This design was run with a modified .lib file in place of the original IHP SG13G2 PDK's. Gate delays, capacitances and power were changed (see the excerpt below), so these are not the results of the original IHP SG13G2. The PDK's .lef, .gds and wire RC files are unchanged.

===== config.mk =====
export PLATFORM = ihp-sg13g2
export DESIGN_NAME = multibyte_add_seq
export DESIGN_NICKNAME = d
export VERILOG_FILES = /design/src/rtl/multibyte_add_seq.sv
export SDC_FILE = /design/constraint.sdc
export NUM_CORES = 1
export LEC_CHECK = 0
export BUFFER_PORTS_ARGS = -buffer_cell sg13g2_buf_2
export CELL_PAD_IN_SITES_DETAIL_PLACEMENT = 0
export CELL_PAD_IN_SITES_GLOBAL_PLACEMENT = 1
export CORE_MARGIN = 30
export CORE_UTILIZATION = 40
export DETAILED_ROUTE_END_ITERATION = 6
export GPL_TIMING_DRIVEN = 0
export HOLD_SLACK_MARGIN = 0.15
export LIB_FILES = /design/modified/sg13g2_stdcell_typ_1p20V_25C.lib
export PLACE_DENSITY = 0.74
export SETUP_SLACK_MARGIN = 0.02
export SYNTH_ARGS = -nofsm -noshare
export SYNTH_HDL_FRONTEND = slang
export SYNTH_SLANG_ARGS = --single-unit
export TNS_END_PERCENT = 100

===== constraint.sdc =====
create_clock -name clk -period 0.8 [get_ports clk]
set_input_delay 0.08 -clock clk [delete_from_list [all_inputs] [get_ports clk]]
set_output_delay 0.08 -clock clk [all_outputs]
set_load 0.1 [all_outputs]

===== src/rtl/multibyte_add_seq.sv =====
// multibyte_add_seq: N-byte add built by stepping one external 8-bit adder LSB-first.
// Optional subtract mode (A-B via ~B and carry-in 1) is enabled by defining SUBTRACT_EN.
module multibyte_add_seq #(
  parameter int NBYTES = 4,
  localparam int W  = 8 * NBYTES,
  localparam int IW = (NBYTES > 1) ? $clog2(NBYTES) : 1
) (
  input  logic         clk,
  input  logic         rst_n,
  input  logic         start,
  input  logic [W-1:0] op_a,
  input  logic [W-1:0] op_b,
  input  logic         cin,
`ifdef SUBTRACT_EN
  input  logic         sub,
`endif
  output logic         busy,
  output logic         done,
  output logic [W-1:0] result,
  output logic         cout,
  output logic         ov,
  output logic [7:0]   add_a,
  output logic [7:0]   add_b,
  output logic         add_cin,
  input  logic [7:0]   add_sum,
  input  logic         add_cout,
  input  logic         add_ov,
  output logic [1:0]   dbg_state
);

  // Handshake: start is taken only on an edge where the FSM is IDLE; busy covers RUN and
  // DONE, and done pulses for one cycle when result/cout/ov become valid (held until next start).
  typedef enum logic [1:0] {
    IDLE = 2'd0,
    RUN  = 2'd1,
    DONE = 2'd2
  } state_t;

  state_t         state_q, state_d;
  logic [W-1:0]   a_r, b_r;
  logic [IW-1:0]  idx_q;
  logic           carry_q;
  logic           last_byte;
  logic [W-1:0]   b_load;
  logic           carry_load;

  assign last_byte = (idx_q == IW'(NBYTES - 1));
  assign dbg_state = state_q;

`ifdef SUBTRACT_EN
  assign b_load     = sub ? ~op_b : op_b;
  assign carry_load = sub ? 1'b1 : cin;
`else
  assign b_load     = op_b;
  assign carry_load = cin;
`endif

  always_ff @(posedge clk or negedge rst_n) begin
    if (!rst_n) state_q <= IDLE;
    else        state_q <= state_d;
  end

  always_comb begin
    state_d = state_q;
    busy    = 1'b0;
    done    = 1'b0;
    add_a   = 8'h00;
    add_b   = 8'h00;
    add_cin = 1'b0;
    case (state_q)
      IDLE: if (start) state_d = RUN;
      RUN: begin
        busy    = 1'b1;
        add_a   = a_r[{idx_q, 3'b000} +: 8];
        add_b   = b_r[{idx_q, 3'b000} +: 8];
        add_cin = carry_q;
        if (last_byte) state_d = DONE;
      end
      DONE: begin
        busy    = 1'b1;
        done    = 1'b1;
        state_d = IDLE;
      end
      default: state_d = IDLE;
    endcase
  end

  // Datapath: one sum byte per RUN cycle; only the MSB byte's cout/ov reach the outputs.
  always_ff @(posedge clk or negedge rst_n) begin
    if (!rst_n) begin
      a_r     <= '0;
      b_r     <= '0;
      idx_q   <= '0;
      carry_q <= 1'b0;
      result  <= '0;
      cout    <= 1'b0;
      ov      <= 1'b0;
    end else begin
      case (state_q)
        IDLE: begin
          if (start) begin
            a_r     <= op_a;
            b_r     <= b_load;
            carry_q <= carry_load;
            idx_q   <= '0;
            result  <= '0;
          end
        end
        RUN: begin
          result[{idx_q, 3'b000} +: 8] <= add_sum;
          carry_q <= add_cout;
          if (last_byte) begin
            cout <= add_cout;
            ov   <= add_ov;
          end else begin
            idx_q <= idx_q + IW'(1);
          end
        end
        default: ;
      endcase
    end
  end

endmodule


===== ihp-sg13g2_excerpts/config.mk =====
# Some lines of ihp-sg13g2/config.mk
# The design's config.mk overrides what is set with ?=.
export DONT_USE_CELLS += \
sg13g2_lgcp_1 \
sg13g2_sighold \
sg13g2_slgcp_1 \
sg13g2_dfrbp_2
export IO_PLACER_V ?= Metal2
export IO_PLACER_H ?= Metal3
export CORE_MARGIN ?= 17.5
export PLACE_DENSITY ?= 0.65
export MIN_ROUTING_LAYER    ?= Metal2
export MAX_ROUTING_LAYER    ?= Metal5

===== ihp-sg13g2_excerpts/tech.lef =====
# Some lines of ihp-sg13g2/lef/sg13g2_tech.lef
LAYER Metal2
  TYPE ROUTING ;
  DIRECTION VERTICAL ;
  PITCH 0.48 ;
  WIDTH 0.20 ;
END Metal2
LAYER Metal3
  TYPE ROUTING ;
  DIRECTION HORIZONTAL ;
  PITCH 0.42 ;
  WIDTH 0.20 ;
END Metal3
LAYER Metal4
  TYPE ROUTING ;
  DIRECTION VERTICAL ;
  PITCH 0.48 ;
  WIDTH 0.20 ;
END Metal4
LAYER Metal5
  TYPE ROUTING ;
  DIRECTION HORIZONTAL ;
  PITCH 0.42 ;
  WIDTH 0.20 ;
END Metal5
# Some lines of ihp-sg13g2/lef/sg13g2_stdcell.lef
SITE CoreSite
  CLASS CORE ;
  SIZE 0.48 BY 3.78 ;
END CoreSite

===== ihp-sg13g2_excerpts/setRC.tcl =====
# Some lines of ihp-sg13g2/setRC.tcl
# kohm/um and pF/um, for estimates until the routed wires are extracted.
set_layer_rc -layer Metal2 -resistance 2.53519E-03 -capacitance 1.69121E-04
set_layer_rc -layer Metal3 -resistance 1.54329E-03 -capacitance 1.82832E-04
set_layer_rc -layer Metal4 -resistance 6.31424E-04 -capacitance 1.66454E-04
set_layer_rc -layer Metal5 -resistance 6.84051E-04 -capacitance 8.57431E-05
set_wire_rc -signal -resistance 2.07259E-03 -capacitance 1.73072E-04
set_wire_rc -clock -resistance 2.48603E-03 -capacitance 1.44812E-04

===== ihp-sg13g2_excerpts/modified/cells.lib =====
/* modified .lib: these are not the original PDK's values */
/* An excerpt, not the whole library; the values are the modified ones that the flow read. Cells:
   for some kinds of gate, the type with the most instances after synthesis of run 1. It also covers
   part of the worst setup path after synthesis of run 1. Some of that path's arcs have their delay
   table, with only the index points near the path's slews and loads. Further tables are examples,
   with their first few index points only. Everything else is left out. */
/* /design/modified/sg13g2_stdcell_typ_1p20V_25C.lib (modified) */
library (sg13g2_stdcell_typ_1p20V_25C) {
  delay_model : table_lookup;
  capacitive_load_unit (1,pf);
  leakage_power_unit : "1pW";
  time_unit : "1ns";
  voltage_unit : "1V";
  nom_voltage : 1.2;
  power_lut_template (POWER_7x7ds1) {
    variable_1 : input_transition_time;
    variable_2 : total_output_net_capacitance;
  }
  lu_table_template (TIMING_DELAY_7x7ds1) {
    variable_1 : input_net_transition;
    variable_2 : total_output_net_capacitance;
  }
  power_lut_template (passive_POWER_7x1ds1) {
    variable_1 : input_transition_time;
  }
  cell (sg13g2_a21o_1) {
    area : 12.7008;
    cell_leakage_power : 161.462;
    pin (X) {
      direction : "output";
      function : "((A1*A2)+B1)";
      timing () {
        related_pin : "A1";
        timing_sense : positive_unate;
        timing_type : combinational;
        cell_rise (TIMING_DELAY_7x7ds1) {
          index_1 ("0.0186, 0.0966, 0.174");
          index_2 ("0.001, 0.0234");
          values ( \
            "0.0888456, 0.166606", \
            "0.128307, 0.206205", \
            "0.156274, 0.235407" \
          );
        }
      }
      internal_power () {
        related_pin : "B1";
        rise_power (POWER_7x7ds1) {
          index_1 ("0.0186, 0.0966, 0.174");
          index_2 ("0.001, 0.0234");
          values ( \
            "0.00681673, 0.00727061", \
            "0.00642841, 0.00681361", \
            "0.00643614, 0.00669267" \
          );
        }
      }
    }
    pin (A1) {
      direction : "input";
      capacitance : 0.00236429;
      rise_capacitance : 0.00235768;
      fall_capacitance : 0.00237092;
    }
    pin (A2) {
      direction : "input";
      capacitance : 0.00244239;
      rise_capacitance : 0.00248071;
      fall_capacitance : 0.00240405;
    }
    pin (B1) {
      direction : "input";
      capacitance : 0.00228952;
      rise_capacitance : 0.00234549;
      fall_capacitance : 0.00223356;
    }
  }
  cell (sg13g2_and2_1) {
    area : 9.072;
    cell_leakage_power : 101.831;
    pin (X) {
      direction : "output";
      function : "(A*B)";
      timing () {
        related_pin : "A";
        timing_sense : positive_unate;
        timing_type : combinational;
        cell_rise (TIMING_DELAY_7x7ds1) {
          index_1 ("0.0186, 0.0966");
          index_2 ("0.001, 0.0234");
          values ( \
            "0.0596677, 0.121574", \
            "0.0886385, 0.151421" \
          );
        }
      }
    }
    pin (A) {
      direction : "input";
      capacitance : 0.0021866;
      rise_capacitance : 0.00218816;
      fall_capacitance : 0.00218504;
    }
    pin (B) {
      direction : "input";
      capacitance : 0.00218106;
      rise_capacitance : 0.00222697;
      fall_capacitance : 0.00213516;
    }
  }
  cell (sg13g2_buf_2) {
    area : 9.072;
    cell_leakage_power : 172.468;
    pin (X) {
      direction : "output";
      function : "A";
      timing () {
        related_pin : "A";
        timing_sense : positive_unate;
        timing_type : combinational;
        cell_fall (TIMING_DELAY_7x7ds1) {
          index_1 ("0.0186, 0.0966, 0.174");
          index_2 ("0.001, 0.0468, 0.078");
          values ( \
            "0.0457858, 0.091926, 0.11828", \
            "0.0729965, 0.120112, 0.146529", \
            "0.0908865, 0.13943, 0.165962" \
          );
        }
      }
    }
    pin (A) {
      direction : "input";
      capacitance : 0.00217399;
      rise_capacitance : 0.00221029;
      fall_capacitance : 0.00213768;
    }
  }
  cell (sg13g2_buf_4) {
    area : 14.5152;
    pin (X) {
      direction : "output";
      function : "A";
      timing () {
        related_pin : "A";
        timing_sense : positive_unate;
        timing_type : combinational;
        cell_fall (TIMING_DELAY_7x7ds1) {
          index_1 ("0.0186, 0.0966, 0.174");
          index_2 ("0.001, 0.0936");
          values ( \
            "0.0468334, 0.0949845", \
            "0.0748838, 0.123791", \
            "0.0933937, 0.143866" \
          );
        }
      }
    }
    pin (A) {
      direction : "input";
      capacitance : 0.00307278;
      rise_capacitance : 0.00320314;
      fall_capacitance : 0.00294244;
    }
  }
  cell (sg13g2_dfrbpq_1) {
    area : 48.9888;
    cell_leakage_power : 326.73;
    pin (Q) {
      direction : "output";
      function : "IQ";
      timing () {
        related_pin : "CLK";
        timing_sense : non_unate;
        timing_type : rising_edge;
        cell_rise (TIMING_DELAY_7x7ds1) {
          index_1 ("0.0186, 0.0966");
          index_2 ("0.108, 0.18");
          values ( \
            "0.260082, 0.373613", \
            "0.281732, 0.395335" \
          );
        }
      }
    }
    pin (CLK) {
      direction : "input";
      capacitance : 0.00254811;
      rise_capacitance : 0.0027318;
      fall_capacitance : 0.00233379;
      internal_power () {
        rise_power (passive_POWER_7x1ds1) {
          index_1 ("0.0186, 0.0966, 0.174");
          values ( \
            "0.012041, 0.0116199, 0.0116487" \
          );
        }
      }
    }
    pin (D) {
      direction : "input";
      capacitance : 0.00130605;
      rise_capacitance : 0.00129677;
      fall_capacitance : 0.00131534;
    }
    pin (RESET_B) {
      direction : "input";
      capacitance : 0.00467973;
      rise_capacitance : 0.00468886;
      fall_capacitance : 0.00467211;
    }
    ff (IQ,IQN) {
      clear : "RESET_B'";
      clocked_on : "CLK";
      next_state : "D";
    }
  }
  cell (sg13g2_inv_1) {
    area : 5.4432;
    cell_leakage_power : 41.5821;
    pin (Y) {
      direction : "output";
      function : "!(A)";
    }
    pin (A) {
      direction : "input";
      capacitance : 0.00283878;
      rise_capacitance : 0.00289001;
      fall_capacitance : 0.00278755;
    }
  }
  cell (sg13g2_inv_2) {
    area : 7.2576;
    pin (Y) {
      direction : "output";
      function : "!(A)";
      timing () {
        related_pin : "A";
        timing_sense : negative_unate;
        timing_type : combinational;
        cell_fall (TIMING_DELAY_7x7ds1) {
          index_1 ("0.0966, 0.174, 0.3294");
          index_2 ("0.001, 0.0468, 0.078");
          values ( \
            "0.0352446, 0.120766, 0.159691", \
            "0.0442511, 0.155726, 0.20148", \
            "0.0555508, 0.207932, 0.266783" \
          );
        }
      }
    }
    pin (A) {
      direction : "input";
      capacitance : 0.00561813;
      rise_capacitance : 0.00571864;
      fall_capacitance : 0.00551762;
    }
  }
  cell (sg13g2_mux2_1) {
    area : 18.144;
    cell_leakage_power : 192.144;
    pin (X) {
      direction : "output";
      function : "(!S*A0)+(S*A1)";
      timing () {
        related_pin : "A0";
        timing_sense : positive_unate;
        timing_type : combinational;
        cell_rise (TIMING_DELAY_7x7ds1) {
          index_1 ("0.0186, 0.0966, 0.174");
          index_2 ("0.001, 0.0234, 0.039");
          values ( \
            "0.0466575, 0.0883638, 0.114579", \
            "0.0676308, 0.109534, 0.135806", \
            "0.081903, 0.124333, 0.15069" \
          );
        }
      }
      internal_power () {
        related_pin : "S";
        rise_power (POWER_7x7ds1) {
          index_1 ("0.0186, 0.0966");
          index_2 ("0.001, 0.0234");
          values ( \
            "0.00889523, 0.00926822", \
            "0.00880572, 0.0091598" \
          );
        }
      }
    }
    pin (A0) {
      direction : "input";
      capacitance : 0.00222444;
      rise_capacitance : 0.00225841;
      fall_capacitance : 0.00219046;
    }
    pin (A1) {
      direction : "input";
      capacitance : 0.00230769;
      rise_capacitance : 0.00234152;
      fall_capacitance : 0.00227386;
    }
    pin (S) {
      direction : "input";
      capacitance : 0.00404025;
      rise_capacitance : 0.00407727;
      fall_capacitance : 0.00400322;
    }
  }
  cell (sg13g2_nand3_1) {
    area : 9.072;
    cell_leakage_power : 69.7478;
    pin (Y) {
      direction : "output";
      function : "!(A*B*C)";
      timing () {
        related_pin : "A";
        timing_sense : negative_unate;
        timing_type : combinational;
        cell_rise (TIMING_DELAY_7x7ds1) {
          index_1 ("0.0186, 0.0966");
          index_2 ("0.001, 0.0234");
          values ( \
            "0.015115, 0.0527384", \
            "0.0290836, 0.0780971" \
          );
        }
      }
    }
    pin (A) {
      direction : "input";
      capacitance : 0.00224622;
      rise_capacitance : 0.00227428;
      fall_capacitance : 0.00221816;
    }
    pin (B) {
      direction : "input";
      capacitance : 0.0023474;
      rise_capacitance : 0.00242963;
      fall_capacitance : 0.00226517;
    }
    pin (C) {
      direction : "input";
      capacitance : 0.00232375;
      rise_capacitance : 0.0024182;
      fall_capacitance : 0.00222931;
    }
  }
  cell (sg13g2_nor2_1) {
    area : 7.2576;
    pin (Y) {
      direction : "output";
      function : "!(A+B)";
      timing () {
        related_pin : "A";
        timing_sense : negative_unate;
        timing_type : combinational;
        cell_rise (TIMING_DELAY_7x7ds1) {
          index_1 ("0.0186, 0.0966");
          index_2 ("0.0648, 0.108");
          values ( \
            "0.23831, 0.382266", \
            "0.256884, 0.401022" \
          );
        }
      }
    }
    pin (A) {
      direction : "input";
      capacitance : 0.00349678;
      rise_capacitance : 0.00346401;
      fall_capacitance : 0.00352956;
    }
    pin (B) {
      direction : "input";
      capacitance : 0.00335692;
      rise_capacitance : 0.00344169;
      fall_capacitance : 0.00327214;
    }
  }
  cell (sg13g2_nor2b_2) {
    area : 12.7008;
    cell_leakage_power : 131.419;
    pin (Y) {
      direction : "output";
      function : "!(A+!B_N)";
    }
    pin (A) {
      direction : "input";
      capacitance : 0.0065224;
      rise_capacitance : 0.00670218;
      fall_capacitance : 0.00634263;
    }
    pin (B_N) {
      direction : "input";
      capacitance : 0.00308254;
      rise_capacitance : 0.00313377;
      fall_capacitance : 0.00303131;
    }
  }
  cell (sg13g2_o21ai_1) {
    area : 9.072;
    cell_leakage_power : 117.775;
    pin (Y) {
      direction : "output";
      function : "!((A1+A2)*B1)";
      timing () {
        related_pin : "A1";
        timing_sense : negative_unate;
        timing_type : combinational;
        cell_rise (TIMING_DELAY_7x7ds1) {
          index_1 ("0.0186, 0.0966");
          index_2 ("0.001, 0.0234");
          values ( \
            "0.0414417, 0.138649", \
            "0.0591159, 0.15874" \
          );
        }
      }
    }
    pin (A1) {
      direction : "input";
      capacitance : 0.00262981;
      rise_capacitance : 0.00270206;
      fall_capacitance : 0.00255756;
    }
    pin (A2) {
      direction : "input";
      capacitance : 0.00260567;
      rise_capacitance : 0.00275148;
      fall_capacitance : 0.00245985;
    }
    pin (B1) {
      direction : "input";
      capacitance : 0.00250351;
      rise_capacitance : 0.0025737;
      fall_capacitance : 0.00243332;
    }
  }
  cell (sg13g2_or2_1) {
    area : 9.072;
    cell_leakage_power : 88.4691;
    pin (X) {
      direction : "output";
      function : "(A+B)";
      timing () {
        related_pin : "B";
        timing_sense : positive_unate;
        timing_type : combinational;
        cell_rise (TIMING_DELAY_7x7ds1) {
          index_1 ("0.3294, 0.6408");
          index_2 ("0.039, 0.0648, 0.108, 0.18");
          values ( \
            "0.18083, 0.232104, 0.317916, 0.46092", \
            "0.215291, 0.266248, 0.351688, 0.495083" \
          );
        }
      }
    }
    pin (A) {
      direction : "input";
      capacitance : 0.00212313;
      rise_capacitance : 0.002115;
      fall_capacitance : 0.00213124;
    }
    pin (B) {
      direction : "input";
      capacitance : 0.00197552;
      rise_capacitance : 0.00202011;
      fall_capacitance : 0.00193093;
    }
  }
}

(results with the modified .lib)
Word level (Yosys, flattened, before mapping)
Index checks and enable logic that the tools add are counted.
Word-level totals
  register bits: 103
  word-level logic and storage cells: 44
  input port bits: 78
Cells by class
  eq/ne operators: 6
  add/sub/neg operators: 2
  mux-type cells: 16
  reductions and logical operators: 8
  shifts and indexed selects: 4
Operator list (count)
  32-bit one-hot mux with 2 select lines: 1
  32-bit by 6-bit variable part select with 8-bit output: 2
  32-bit bitwise mux: 1
  32-bit two-way mux: 1
  8-bit by 7-bit variable shift with 32-bit output (first input constant): 1
  8-bit by 7-bit variable part select with 32-bit output: 1
  8-bit two-way mux: 2
  2-bit two-way mux: 4
  2-bit one-hot mux with 2 select lines: 2
  2-bit AND reduction: 4
  5-bit negation with 7-bit output: 1
  2-bit != test (second input constant): 3
  2-bit == test (second input constant): 2
  1-bit two-way mux: 4
  3-bit AND reduction: 1
  2-bit by 1-bit adder with 2-bit output (second input constant): 1
  2-bit by 1-bit == test with 1-bit output (second input constant): 1
  2-bit logical NOT: 1
  1-bit one-hot mux with 2 select lines: 1
  2-bit nonzero test: 1
  2-bit OR reduction: 1

Longest topological paths before layout
Gate-level depths: netlist of run 1.
  depth after elaboration: 4
  mapped depth: 6
  gate-level depth less buffers: 3

Worst setup path after synthesis of run 1
Ideal clock, no wire load.
  path type: reg2out
  from: register state_q[1], in the netlist dbg_state[1]
  to: output port busy
  buffers on the path: 2
  required time: 720 ps
  arrival time: 1178 ps
  path slack: -458 ps
  stages on the path, launching flop included: 6
  cell sequence: dfrbpq_1 > inv_2 > buf_4 > buf_2 > nor2_1 > or2_1
Between the ends
  longest elaborated chain between the ends: 3
Ends and longest elaborated chain
  start: declaration: RTL line 39  | state_t state_q, state_d;
  start signal: assignment: RTL line 60  | else state_q <= state_d;
  2-bit by 1-bit == test with 1-bit output or 2-bit == test (tied branches): RTL line 70  | case (state_q)
  2-bit OR reduction (no source line) *
  1-bit two-way mux *: RTL line 70
  end: declaration: RTL line 17  | output logic busy,
Mark *: on every way between the ends. The rest lies on a longest branch, timed or not.

Worst setup path after layout of run 1
  from: register idx_q[0]
  to: output port add_a[7]
Between the ends
  longest elaborated chain between the ends: 2
Ends and longest elaborated chain
  start: declaration: RTL line 41  | logic [IW-1:0] idx_q;
  start signal: assignment: RTL line 116  | idx_q <= idx_q + IW'(1);
  32-bit by 6-bit variable part select with 8-bit output: RTL line 74  | add_a = a_r[{idx_q, 3'b000} +: 8];
  8-bit two-way mux: RTL line 70
  end: declaration: RTL line 22  | output logic [7:0] add_a,
Every way passes these cells.

Cells and area after synthesis of run 1, for the excerpt's cell types
Cells by type
  dfrbpq_1: count 103, area 5045.8 um^2
  mux2_1: count 83, area 1506.0 um^2
  and2_1: count 18, area 163.3 um^2
  inv_1: count 18, area 98.0 um^2
  a21o_1: count 17, area 215.9 um^2
  buf_2: count 9, area 81.6 um^2
  buf_4: count 5, area 72.6 um^2
  nor2b_2: count 3, area 38.1 um^2
  o21ai_1: count 3, area 27.2 um^2
  nand3_1: count 2, area 18.1 um^2
  nor2_1: count 2, area 14.5 um^2
  or2_1: count 1, area 9.1 um^2
  inv_2: count 1, area 7.3 um^2
  types not in the excerpt (8): count 65, area 1387.9 um^2
  all cells: count 330, area 8685.4 um^2

Worst setup path after synthesis of run 1, arc by arc
Ideal clock, no wire load.
Start of the path
  path type: reg2out
  launch clock arrival: 0.0000 ns
Arcs
  dfrbpq_1: timing arc CLK to Q, edge in and out rise to rise, input slew 0.0000 ns, fanout 5, load capacitance 0.1178 pF, arc delay 0.2704 ns
  inv_2: timing arc A to Y, edge in and out rise to fall, input slew 0.2746 ns, fanout 3, load capacitance 0.0078 pF, arc delay 0.0722 ns
  buf_4: timing arc A to X, edge in and out fall to fall, input slew 0.0562 ns, fanout 10, load capacitance 0.0260 pF, arc delay 0.0735 ns
  buf_2: timing arc A to X, edge in and out fall to fall, input slew 0.0268 ns, fanout 10, load capacitance 0.0273 pF, arc delay 0.0752 ns
  nor2_1: timing arc A to Y, edge in and out fall to rise, input slew 0.0404 ns, fanout 2, load capacitance 0.1020 pF, arc delay 0.3676 ns
  or2_1: timing arc B to X, edge in and out rise to rise, input slew 0.4877 ns, fanout 1, load capacitance 0.1000 pF, arc delay 0.3192 ns
End of the path
  arrival time: 1.1780 ns
  required time: 0.7200 ns
  path slack: -0.4580 ns

(results with the modified .lib)
==> impl_metrics.csv, run 1 <==
group,metric,value,unit
clock_network,clock_sink_count,103,
power,power,33.5,mW
clock_network,cts_buffers,17,
setup_path,path_class,"reg2out",
sta,worst_pin_slew,179,ps
power,clkPwrFrac,15.2,%
synth,synth-xor-area-share,0,%
power,peakVddDrop,64.4,mV
global_route,track_usage,6.75,%
sta,finalWorstSetupSlack,-27.1,ps
finish,fillers,931,
finish,fin_util,64.0,%
synth,ys_types,21,
floorplanning,start_util,41.2,%
sta,max_freq,1210,MHz
detailed_routing,ant_nets,0,
setup_path,crit_family,"buffers and inverters",
finish,stdcell_area,13500,µm²
detailed_routing,wl_per_cell,35.0,µm
floorplanning,chipHeight,207,µm
global_route,use_metal2,15.7,%
synth,yosysTopAreaCell,"dfrbpq_1",
floorplanning,die-area,43000,µm²
synth,ys_ff_latch,103,
synth,synth-simple-area-share,5.35,%
setup_path,critPathSlowestCell,"mux4_1",
synth,ys_seq_area_share,58.1,%
setup_path,required,720,ps
setup_path,end_kind,"output port",
setup_path,cp_max_fo,8,
sta,rsz0062_at_grt,"yes",
finish,multiInputGateArea,3050,µm²
sta,post-route-min-period,827,ps
finish,ff_latch_area,5050,µm²
synth,synth_compound_area_share,4.97,%
detailed_routing,drt_pass1_iterations,4,
finish,final_layout_size_suffix_gt1_share,36.5,%
finish,nets,691,
power,p_sw_share,28.8,%
placed_design,dp.cells,502,
floorplanning,taps,0,
detailed_routing,wirelength,21.9,mm
placed_design,placed_area,10300,µm²
sta,skew,4.68,ps
finish,stdcell_count,625,
setup_path,r2r_setup_slack,60,ps
clock_network,ctsRootBufferMaster,"buf_8",
clock_network,htreeDepth,4,
global_route,globalRoutemetal3Util,11.7,%
synth,synth.area.mux_share,24.4,%
sta,slew_viol_final,0,
outcome,violations,"fanout limit, setup timing",
clock_network,cts_buffer_depth,2,
power,pwr-share-comb,49.4,%
power,power.density,2480,nW/µm²
finish,area_growth,55.5,%
floorplanning,core,21100,µm²
sta,slew_headroom,92.9,%
synth,synth_area_leaders,"dfrbpq_1 58%, mux2_1 17%, mux4_1 7.0%",
global_route,grt_pass1_wl,31.5,mm
synth,syn-num-nets,408,
sta,setup_violations,16,
sta,drv_fanout,1,
global_route,grt-busiest-layer,"Metal2",
setup_path,arrival,750,ps
synth,synth-warning-count,1,
synth,syn_inst,330,
job,maxCapViolCount,0,
setup_path,path_common_cell,"buf_16",
power,p_leak,490,nW
global_route,grt_max_degree,17,
floorplanning,rows,38,
clock_network,clock_latency,200,ps
placed_design,io_buffers,132,
power,p_switching,9.66,mW
floorplanning,die_x,207,µm
outcome,status,"finished with violations",
setup_path,path_buf_inv,4,
placed_design,routabilityCongestion,0.560,
finish,diodes,0,
worst_hold_path,hp-class,"reg2reg",
setup_path,cpPeakStageDelay,110,ps
synth,syn-cell-area,8690,µm²
sta,hold_violations,0,
setup_path,path_cells,"buf_8 -> buf_16 -> buf_16 -> mux4_1 -> and2_2 -> buf_16",
synth,synth_top_area_share,58.1,%
clock_network,cts_tree,"done",
detailed_routing,num_vias,3482,
power,seqPwrFrac,35.4,%
power,internal_power,23.9,mW
global_route,antenna_found_initial,0,
detailed_routing,via_per_inst,5.57,
setup_path,critPathLaunchType,"register",
floorplanning,io_pins,133,
sta,finalCritPeriodShare,103,%
synth,synth_common_cells,"103 x dfrbpq_1, 83 x mux2_1, 18 x and2_1, 18 x inv_1, 17 x a21o_1",
synth,ys.flop_type,"dfrbpq_1",
global_route,use_metal4,0,%
placed_design,hpwl,16.1,mm
detailed_routing,drtIter0Drc,107,
synth,synth_comb_area_leader,"multiplexers",
global_route,first_global_vias,4026,
synth,synth.most_common_cell,"dfrbpq_1",
detailed_routing,drc_errors,0,
clock_network,clkTransAtPathRegs,20,ps
synth,syn_avg_cell_area,26.3,µm²
global_route,grt-ovfl-total,0,
cell type report:
type | count | share of cell area, %
clock buffer | 22 | 5.82
timing repair buffer | 265 | 28.0
inverter | 19 | 0.806
multi-input combinational | 183 | 22.6
clock inverter | 9 | 0.363
buffer | 24 | 5.05
sequential | 103 | 37.4
kinds of logic after synthesis:
logic type,count (synthesis)
flip-flops,103
AND/OR/NAND/NOR,44
AO/OA/AOI/OAI,40
multiplexers,99
buffers and inverters,44
worst register-to-register path, delay by kind of cell (launching register included):
family / cells / stage delay, ps
buffers and inverters: 6 / 330
and+or+nand+nor: 2 / 150
DFF: 1 / 100
muxes: 1 / 90
per-layer routing:
metal | routed length, µm | vias up
Metal5 | 0 | -
Metal4 | 105 | 0
Metal1 | - | 1859
Metal2 | 11500 | 1607
Metal3 | 10200 | 16
metrics by stage:
stage	hold slack, ps	TNS, ps	setup slack [ps]
floorplan	135	-49.3	-49.3
global placement	154	-25680	-280
detailed placement	162	-15810	-351
CTS	166	-1210	-63.8
global route	173	-994	-76.9
finish	162	-258	-27.1
worst paths after layout:
check / start / endpoint / cells after the start
worst max register to register: dbg_state[0] / b_r[2] / 9
min in group asynchronous: rst_n / result[7] / 3
worst min-delay path: carry_q / carry_q / 2
worst max-delay path: idx_q[0] / add_a[7] / 6
worst min register to register: carry_q / carry_q / 2
max in group asynchronous: rst_n / result[27] / 5
cells in the final DEF, fill, tap and decap left out, types with 4 or more instances in the layout:
cell type	Yosys	layout
mux4_1	16	16
dfrbpq_1	103	100
buf_16	5	43
dlygate4sd3_1	0	77
buf_8	6	23
a21oi_1	16	16
a22oi_1	4	4
a21o_1	17	17
inv_1	18	27
and2_2	0	17
buf_4	5	7
and3_1	16	16
buf_1	0	33
mux2_1	83	83
buf_2	9	128
power by group through the flow:
stage / sequential (mW) / clock (mW) / combinational (mW)
2_1_floorplan: 13.8 / 0 / 7.69
3_3_place_gp: 11.9 / 0 / 12.1
3_5_place_dp: 11.9 / 0 / 12.4
4_1_cts: 11.9 / 5.19 / 16.0
5_1_grt: 12.0 / 5.37 / 17.2
6_report: 11.9 / 5.10 / 16.6
flip-flops by register name, indices dropped and copies added (netlist names):
name,count
ov,1
carry_q,1
result,32
cout,1
dbg_state,2
idx_q,2
b_r,32
a_r,32
what timing repair did:
action                                  CTS  global route
gates resized for setup                  96            30
hold buffers                             77             0
endpoints found under the hold margin   107             0
endpoints found under the setup margin   80            82
pin swaps                                 6             8
setup buffers                             9             9
Note: power is estimated with default switching activity, not from simulation.
==> run 2, diff against run 1 <==
==> constraint.sdc (replaced) <==
create_clock -name clk -period 0.8 [get_ports clk]
set_input_delay 0.08 -clock clk [delete_from_list [all_inputs] [get_ports clk]]
set_output_delay 0.08 -clock clk [all_outputs]
set_load 0.005 [all_outputs]
(results with the modified .lib)
==> run 2 against run 1 <==
The run ends with fanout limit unresolved. Sequential power hardly changed. Utilization shrank 2.2 points. Via count rose by 3.2%. Clock skew is 1.8 ps lower. Critical path type unchanged. Total power decreased by 20%. Clock power decreased by 2%. Largest power group is now registers. Largest cell class unchanged.
==> impl_metrics.csv, run 2 (synthesis gave the netlist of run 1 again) <==
group,metric,value,unit
floorplanning,io_pins,133,
worst_hold_path,hp-class,"in2async",
setup_path,path_common_cell,"buf_16",
setup_path,critPathSlowestCell,"mux4_1",
finish,final_layout_size_suffix_gt1_share,32.9,%
setup_path,r2r-end,"result[11]",
detailed_routing,drc_errors,0,
floorplanning,start_util,41.2,%
finish,top_regs,"a_r: 32 flops, b_r: 32 flops, result: 32 flops",
setup_path,r2r_setup_slack,60,ps
sta,rsz0062_at_grt,"yes",
placed_design,placed_area,10200,µm²
detailed_routing,wl_per_cell,35.2,µm
detailed_routing,via_per_inst,5.72,
sta,hold_violations,0,
clock_network,cts_buffer_depth,2,
clock_network,htreeDepth,4,
setup_path,critPathLaunchType,"register",
setup_path,path_cells,"buf_8 -> buf_16 -> buf_16 -> mux4_1 -> and2_1 -> buf_2",
power,power.density,2060,nW/µm²
job,maxCapViolCount,0,
power,power,26.9,mW
floorplanning,die_x,207,µm
finish,diodes,0,
sta,drv_fanout,1,
detailed_routing,wirelength,22.2,mm
clock_network,clkTransAtPathRegs,20,ps
sta,max_freq,1270,MHz
clock_network,cts_buffers,17,
global_route,first_global_vias,4072,
finish,mostFrequentLayoutCell,"buf_2",
clock_network,clock_latency,200,ps
clock_network,ctsRootBufferMaster,"buf_8",
setup_path,rr_startpoint,"dbg_state[0]",
global_route,antenna_found_initial,0,
detailed_routing,num_vias,3595,
global_route,grt_max_degree,17,
detailed_routing,drt_pass1_iterations,7,
sta,post-route-min-period,790,ps
setup_path,arrival,710,ps
sta,skew,2.85,ps
outcome,status,"finished with violations",
detailed_routing,drtIter0Drc,135,
floorplanning,taps,0,
sta,slew_headroom,92.9,%
setup_path,path_class,"reg2out",
global_route,grt_pass1_wl,32.0,mm
clock_network,cts_tree,"done",
finish,final_cell_mix,"143 x buf_2, 100 x dfrbpq_1, 83 x mux2_1, 78 x dlygate4sd3_1, 39 x buf_1",
finish,stdcell_area,13000,µm²
outcome,violations,"fanout limit",
setup_path,required,720,ps
sta,worst_pin_slew,179,ps
placed_design,routabilityCongestion,0.565,
power,p_leak,495,nW
placed_design,io_buffers,132,
placed_design,hpwl,16.5,mm
floorplanning,chipHeight,207,µm
floorplanning,die-area,43000,µm²
sta,setup_violations,0,
setup_path,cp_max_fo,8,
sta,slew_viol_final,0,
sta,finalCritPeriodShare,98.7,%
global_route,grt-ovfl-total,0,
setup_path,cpPeakStageDelay,120,ps
floorplanning,core,21100,µm²
detailed_routing,ant_nets,0,
floorplanning,rows,38,
finish,area_growth,50.2,%
clock_network,clock_sink_count,103,
setup_path,end_kind,"output port",
global_route,track_usage,6.96,%
setup_path,worst_r2r_path_depth,8,
finish,nets,700,
power,peakVddDrop,30.6,mV
[run 2: worst max path at each step]
stage          slack, ps          to          from
2_1_floorplan        240      a_r[0]  dbg_state[0]
3_3_place_gp        -270  result[28]         rst_n
3_5_place_dp        -330     a_r[21]         start
4_1_cts              -30    add_b[5]  dbg_state[0]
5_1_grt              -50    add_b[0]      idx_q[0]
6_report              10    add_b[0]      idx_q[0]
[run 2: cell type report]
| class | instances | area (µm²) |
|---|---|---|
| fill | 975 | 8050 |
| sequential | 103 | 5050 |
| inverter | 19 | 109 |
| clock inverter | 9 | 49.0 |
| buffer | 24 | 713 |
| multi-input combinational | 183 | 3020 |
| clock buffer | 17 | 749 |
| timing repair buffer | 274 | 3360 |
[run 2: repair_timing]
item,CTS,global route
hold buffers,78,0
resized for setup,62,19
setup buffers,11,14
pin swaps,2,21
gates cloned,0,0
endpoints found under the setup margin,75,76
endpoints found under the hold margin,103,0
[run 2: metal layers]
metal	wire length, µm	GRT usage, %	up-vias
Metal1	-	-	1874
Metal2	11700	17.2	1675
Metal3	9990	11.2	46
Metal4	451	0.0206	0
Metal5	0	0	-
[run 2: power by group]
part / switching [mW] / internal [mW]
Clock: 1.40 / 3.59
Combinational: 3.00 / 7.00
Sequential: 0.691 / 11.2
Total: 5.09 / 21.8
[run 2: through the flow]
step	TNS [ps]	worst slack, ps	std cells	util, %	hold WS (ps)
after floorplan	0	241	330	-	135
after global placement	-25250	-268	462	46.8	154
after detailed placement	-11150	-330	502	48.2	155
after CTS	-230	-30.8	616	60.8	159
after global routing	-402	-47.9	629	61.9	172
final	0	10.2	629	61.9	171
[run 2: critical path, delay by kind of cell (launching register included)]
family / cells / cell delay (ps)
buffers and inverters: 4 / 220
muxes: 1 / 120
DFF: 1 / 100
and+or+nand+nor: 1 / 80
==> run 3, diff against run 2 <==
- CORE_UTILIZATION: 40 -> 41
- CTS_BUF_LIST: default -> sg13g2_buf_8
- PLACE_DENSITY: 0.74 -> 0.76
(results with the modified .lib)
==> run 3 against run 2 <==
The run still ends with fanout limit unresolved. Non-clock buffer count down 8. Total power shrank 8.1%. Combinational power barely moved. Design area down 4.0%. Utilization down 1.7 points. Critical path depth increased by 2. Setup slack better by 26 ps. Sequential power about the same. Global-route usage hardly changed. Clock skew increased by 0.63 ps. Critical path type is now reg2reg. Largest cell class unchanged.
==> impl_metrics.csv, run 3 (synthesis gave the netlist of run 1 again) <==
group,metric,value,unit
outcome,status,"finished with violations",
outcome,violations,"fanout limit",
finish,nets,692,
setup_path,required,890,ps
setup_path,path_cells,"nor2b_2 -> buf_1 -> buf_2 -> buf_2 -> nand3_1 -> buf_4 -> buf_4 -> mux2_1",
finish,multiInputGateArea,3020,µm²
floorplanning,core,20800,µm²
finish,stdcell_area,12500,µm²
placed_design,routabilityCongestion,0.581,
detailed_routing,wirelength,21.9,mm
setup_path,end_kind,"register",
sta,post-route-min-period,763,ps
global_route,grt_max_degree,17,
setup_path,critPathSlowestCell,"dfrbpq_2",
placed_design,hpwl,16.6,mm
sta,slew_viol_final,0,
global_route,grt_pass1_wl,31.8,mm
sta,max_freq,1310,MHz
power,pwr-share-comb,39.5,%
finish,top_regs,"a_r: 32 flops, b_r: 32 flops, result: 32 flops",
finish,stdcell_count,621,
detailed_routing,wl_per_cell,35.3,µm
clock_network,ctsRootBufferMaster,"buf_8",
setup_path,arrival,850,ps
floorplanning,io_pins,133,
sta,hold_violations,0,
finish,fillers,993,
power,internal_power,19.9,mW
setup_path,cpPeakStageDelay,110,ps
clock_network,clkTransAtPathRegs,20,ps
sta,slew_headroom,93.1,%
finish,mostFrequentLayoutCell,"buf_2",
global_route,first_global_vias,3979,
power,p_leak,490,nW
sta,drv_fanout,1,
finish,ff_latch_area,5050,µm²
power,power.density,1970,nW/µm²
detailed_routing,num_vias,3567,
sta,fin_setup_tns,0,ps
detailed_routing,via_per_inst,5.74,
detailed_routing,ant_nets,0,
placed_design,dp.cells,503,
clock_network,cts_buffers,17,
finish,final_layout_size_suffix_gt1_share,32.7,%
detailed_routing,drt_pass1_iterations,4,
finish,diodes,0,
finish,final_cell_mix,"140 x buf_2, 100 x dfrbpq_1, 83 x mux2_1, 76 x dlygate4sd3_1, 37 x buf_1",
floorplanning,start_util,41.7,%
finish,area_growth,44.3,%
job,maxCapViolCount,0,
sta,finalWorstSetupSlack,36.7,ps
clock_network,clock_sink_count,103,
sta,rsz0062_at_grt,"yes",
global_route,antenna_found_initial,0,
power,p_switching,4.82,mW
sta,setup_violations,0,
power,seqPwrFrac,48.0,%
clock_network,cts_tree,"done",
placed_design,io_buffers,132,
setup_path,crit_family,"buffers and inverters",
clock_network,htreeDepth,4,
clock_network,clock_latency,160,ps
detailed_routing,drc_errors,0,
setup_path,path_buf_inv,5,
floorplanning,die_x,206,µm
global_route,grt-ovfl-total,0,
worst_hold_path,hp-class,"in2async",
placed_design,placed_area,10200,µm²
setup_path,path_class,"reg2reg",
global_route,track_usage,6.92,%
floorplanning,die-area,42300,µm²
floorplanning,taps,0,
floorplanning,chipHeight,206,µm
detailed_routing,drtIter0Drc,105,
setup_path,critPathLaunchType,"register",
sta,worst_pin_slew,174,ps
floorplanning,rows,38,
power,peakVddDrop,19.9,mV
sta,skew,3.48,ps
clock_network,cts_buffer_depth,2,
power,p_sw_share,19.5,%
sta,finalCritPeriodShare,95.4,%
placed_design,pre_cts_slack,-360,ps
setup_path,cp_max_fo,8,
power,clkPwrFrac,12.6,%
[run 3: stage by stage]
stage	util [%]	power, mW	hold slack (ps)
after floorplan	-	16.8	135
after global placement	47.5	19.2	154
after detailed placement	48.9	19.7	164
after CTS	59.1	24.3	157
after global routing	60.2	25.7	166
final	60.2	24.7	166
[run 3: worst reg2reg max path: stages (launching register included)]
cell and delay (ps):
dfrbpq_2 110, nor2b_2 70, buf_1 90, buf_2 70, buf_2 80, nand3_1 50
buf_4 60, buf_4 70, mux2_1 80
[run 3: metal layers]
layer	global-route usage, %	routed length (µm)
Metal2	16.7	11700
Metal3	11.4	10000
Metal4	0.0835	181
Metal5	0	0
[run 3: path summary, 6_finish.rpt]
check | start | end | slack, ps | depth (start not counted)
setup / recovery | dbg_state[0] | result[13] | 40 | 8
hold / removal | rst_n | b_r[9] | 170 | 2
setup reg to reg | dbg_state[0] | result[13] | 40 | 8
hold reg to reg | ov | ov | 170 | 1
max in group asynchronous | rst_n | b_r[5] | 110 | 5
min in group clk | ov | ov | 170 | 1
[run 3: final cells by class]
cell class                      instances  area share, %
Clock inverter                          9          0.391
Multi-Input combinational cell        183           24.1
Buffer                                 24           5.44
Inverter                               19          0.869
Clock buffer                           17           3.20
Timing Repair Buffer                  266           25.7
Sequential cell                       103           40.3
[run 3: power groups by stage]
stage	clock network, mW	logic [mW]	registers (mW)
final	3.10	9.74	11.8
after global routing	3.32	10.4	12.0
after CTS	3.15	9.32	11.9
after detailed placement	0	7.78	11.9
after global placement	0	7.35	11.9
after floorplan	0	5.08	11.7
[run 3: timing repair]
| action | 4_1_cts | 5_1_grt |
|---|---|---|
| setup endpoints to repair | 77 | 43 |
| hold endpoints to repair | 97 | 0 |
| setup buffers | 5 | 12 |
| hold buffers | 76 | 0 |
| gates resized for setup | 58 | 12 |
| pin swaps | 1 | 5 |
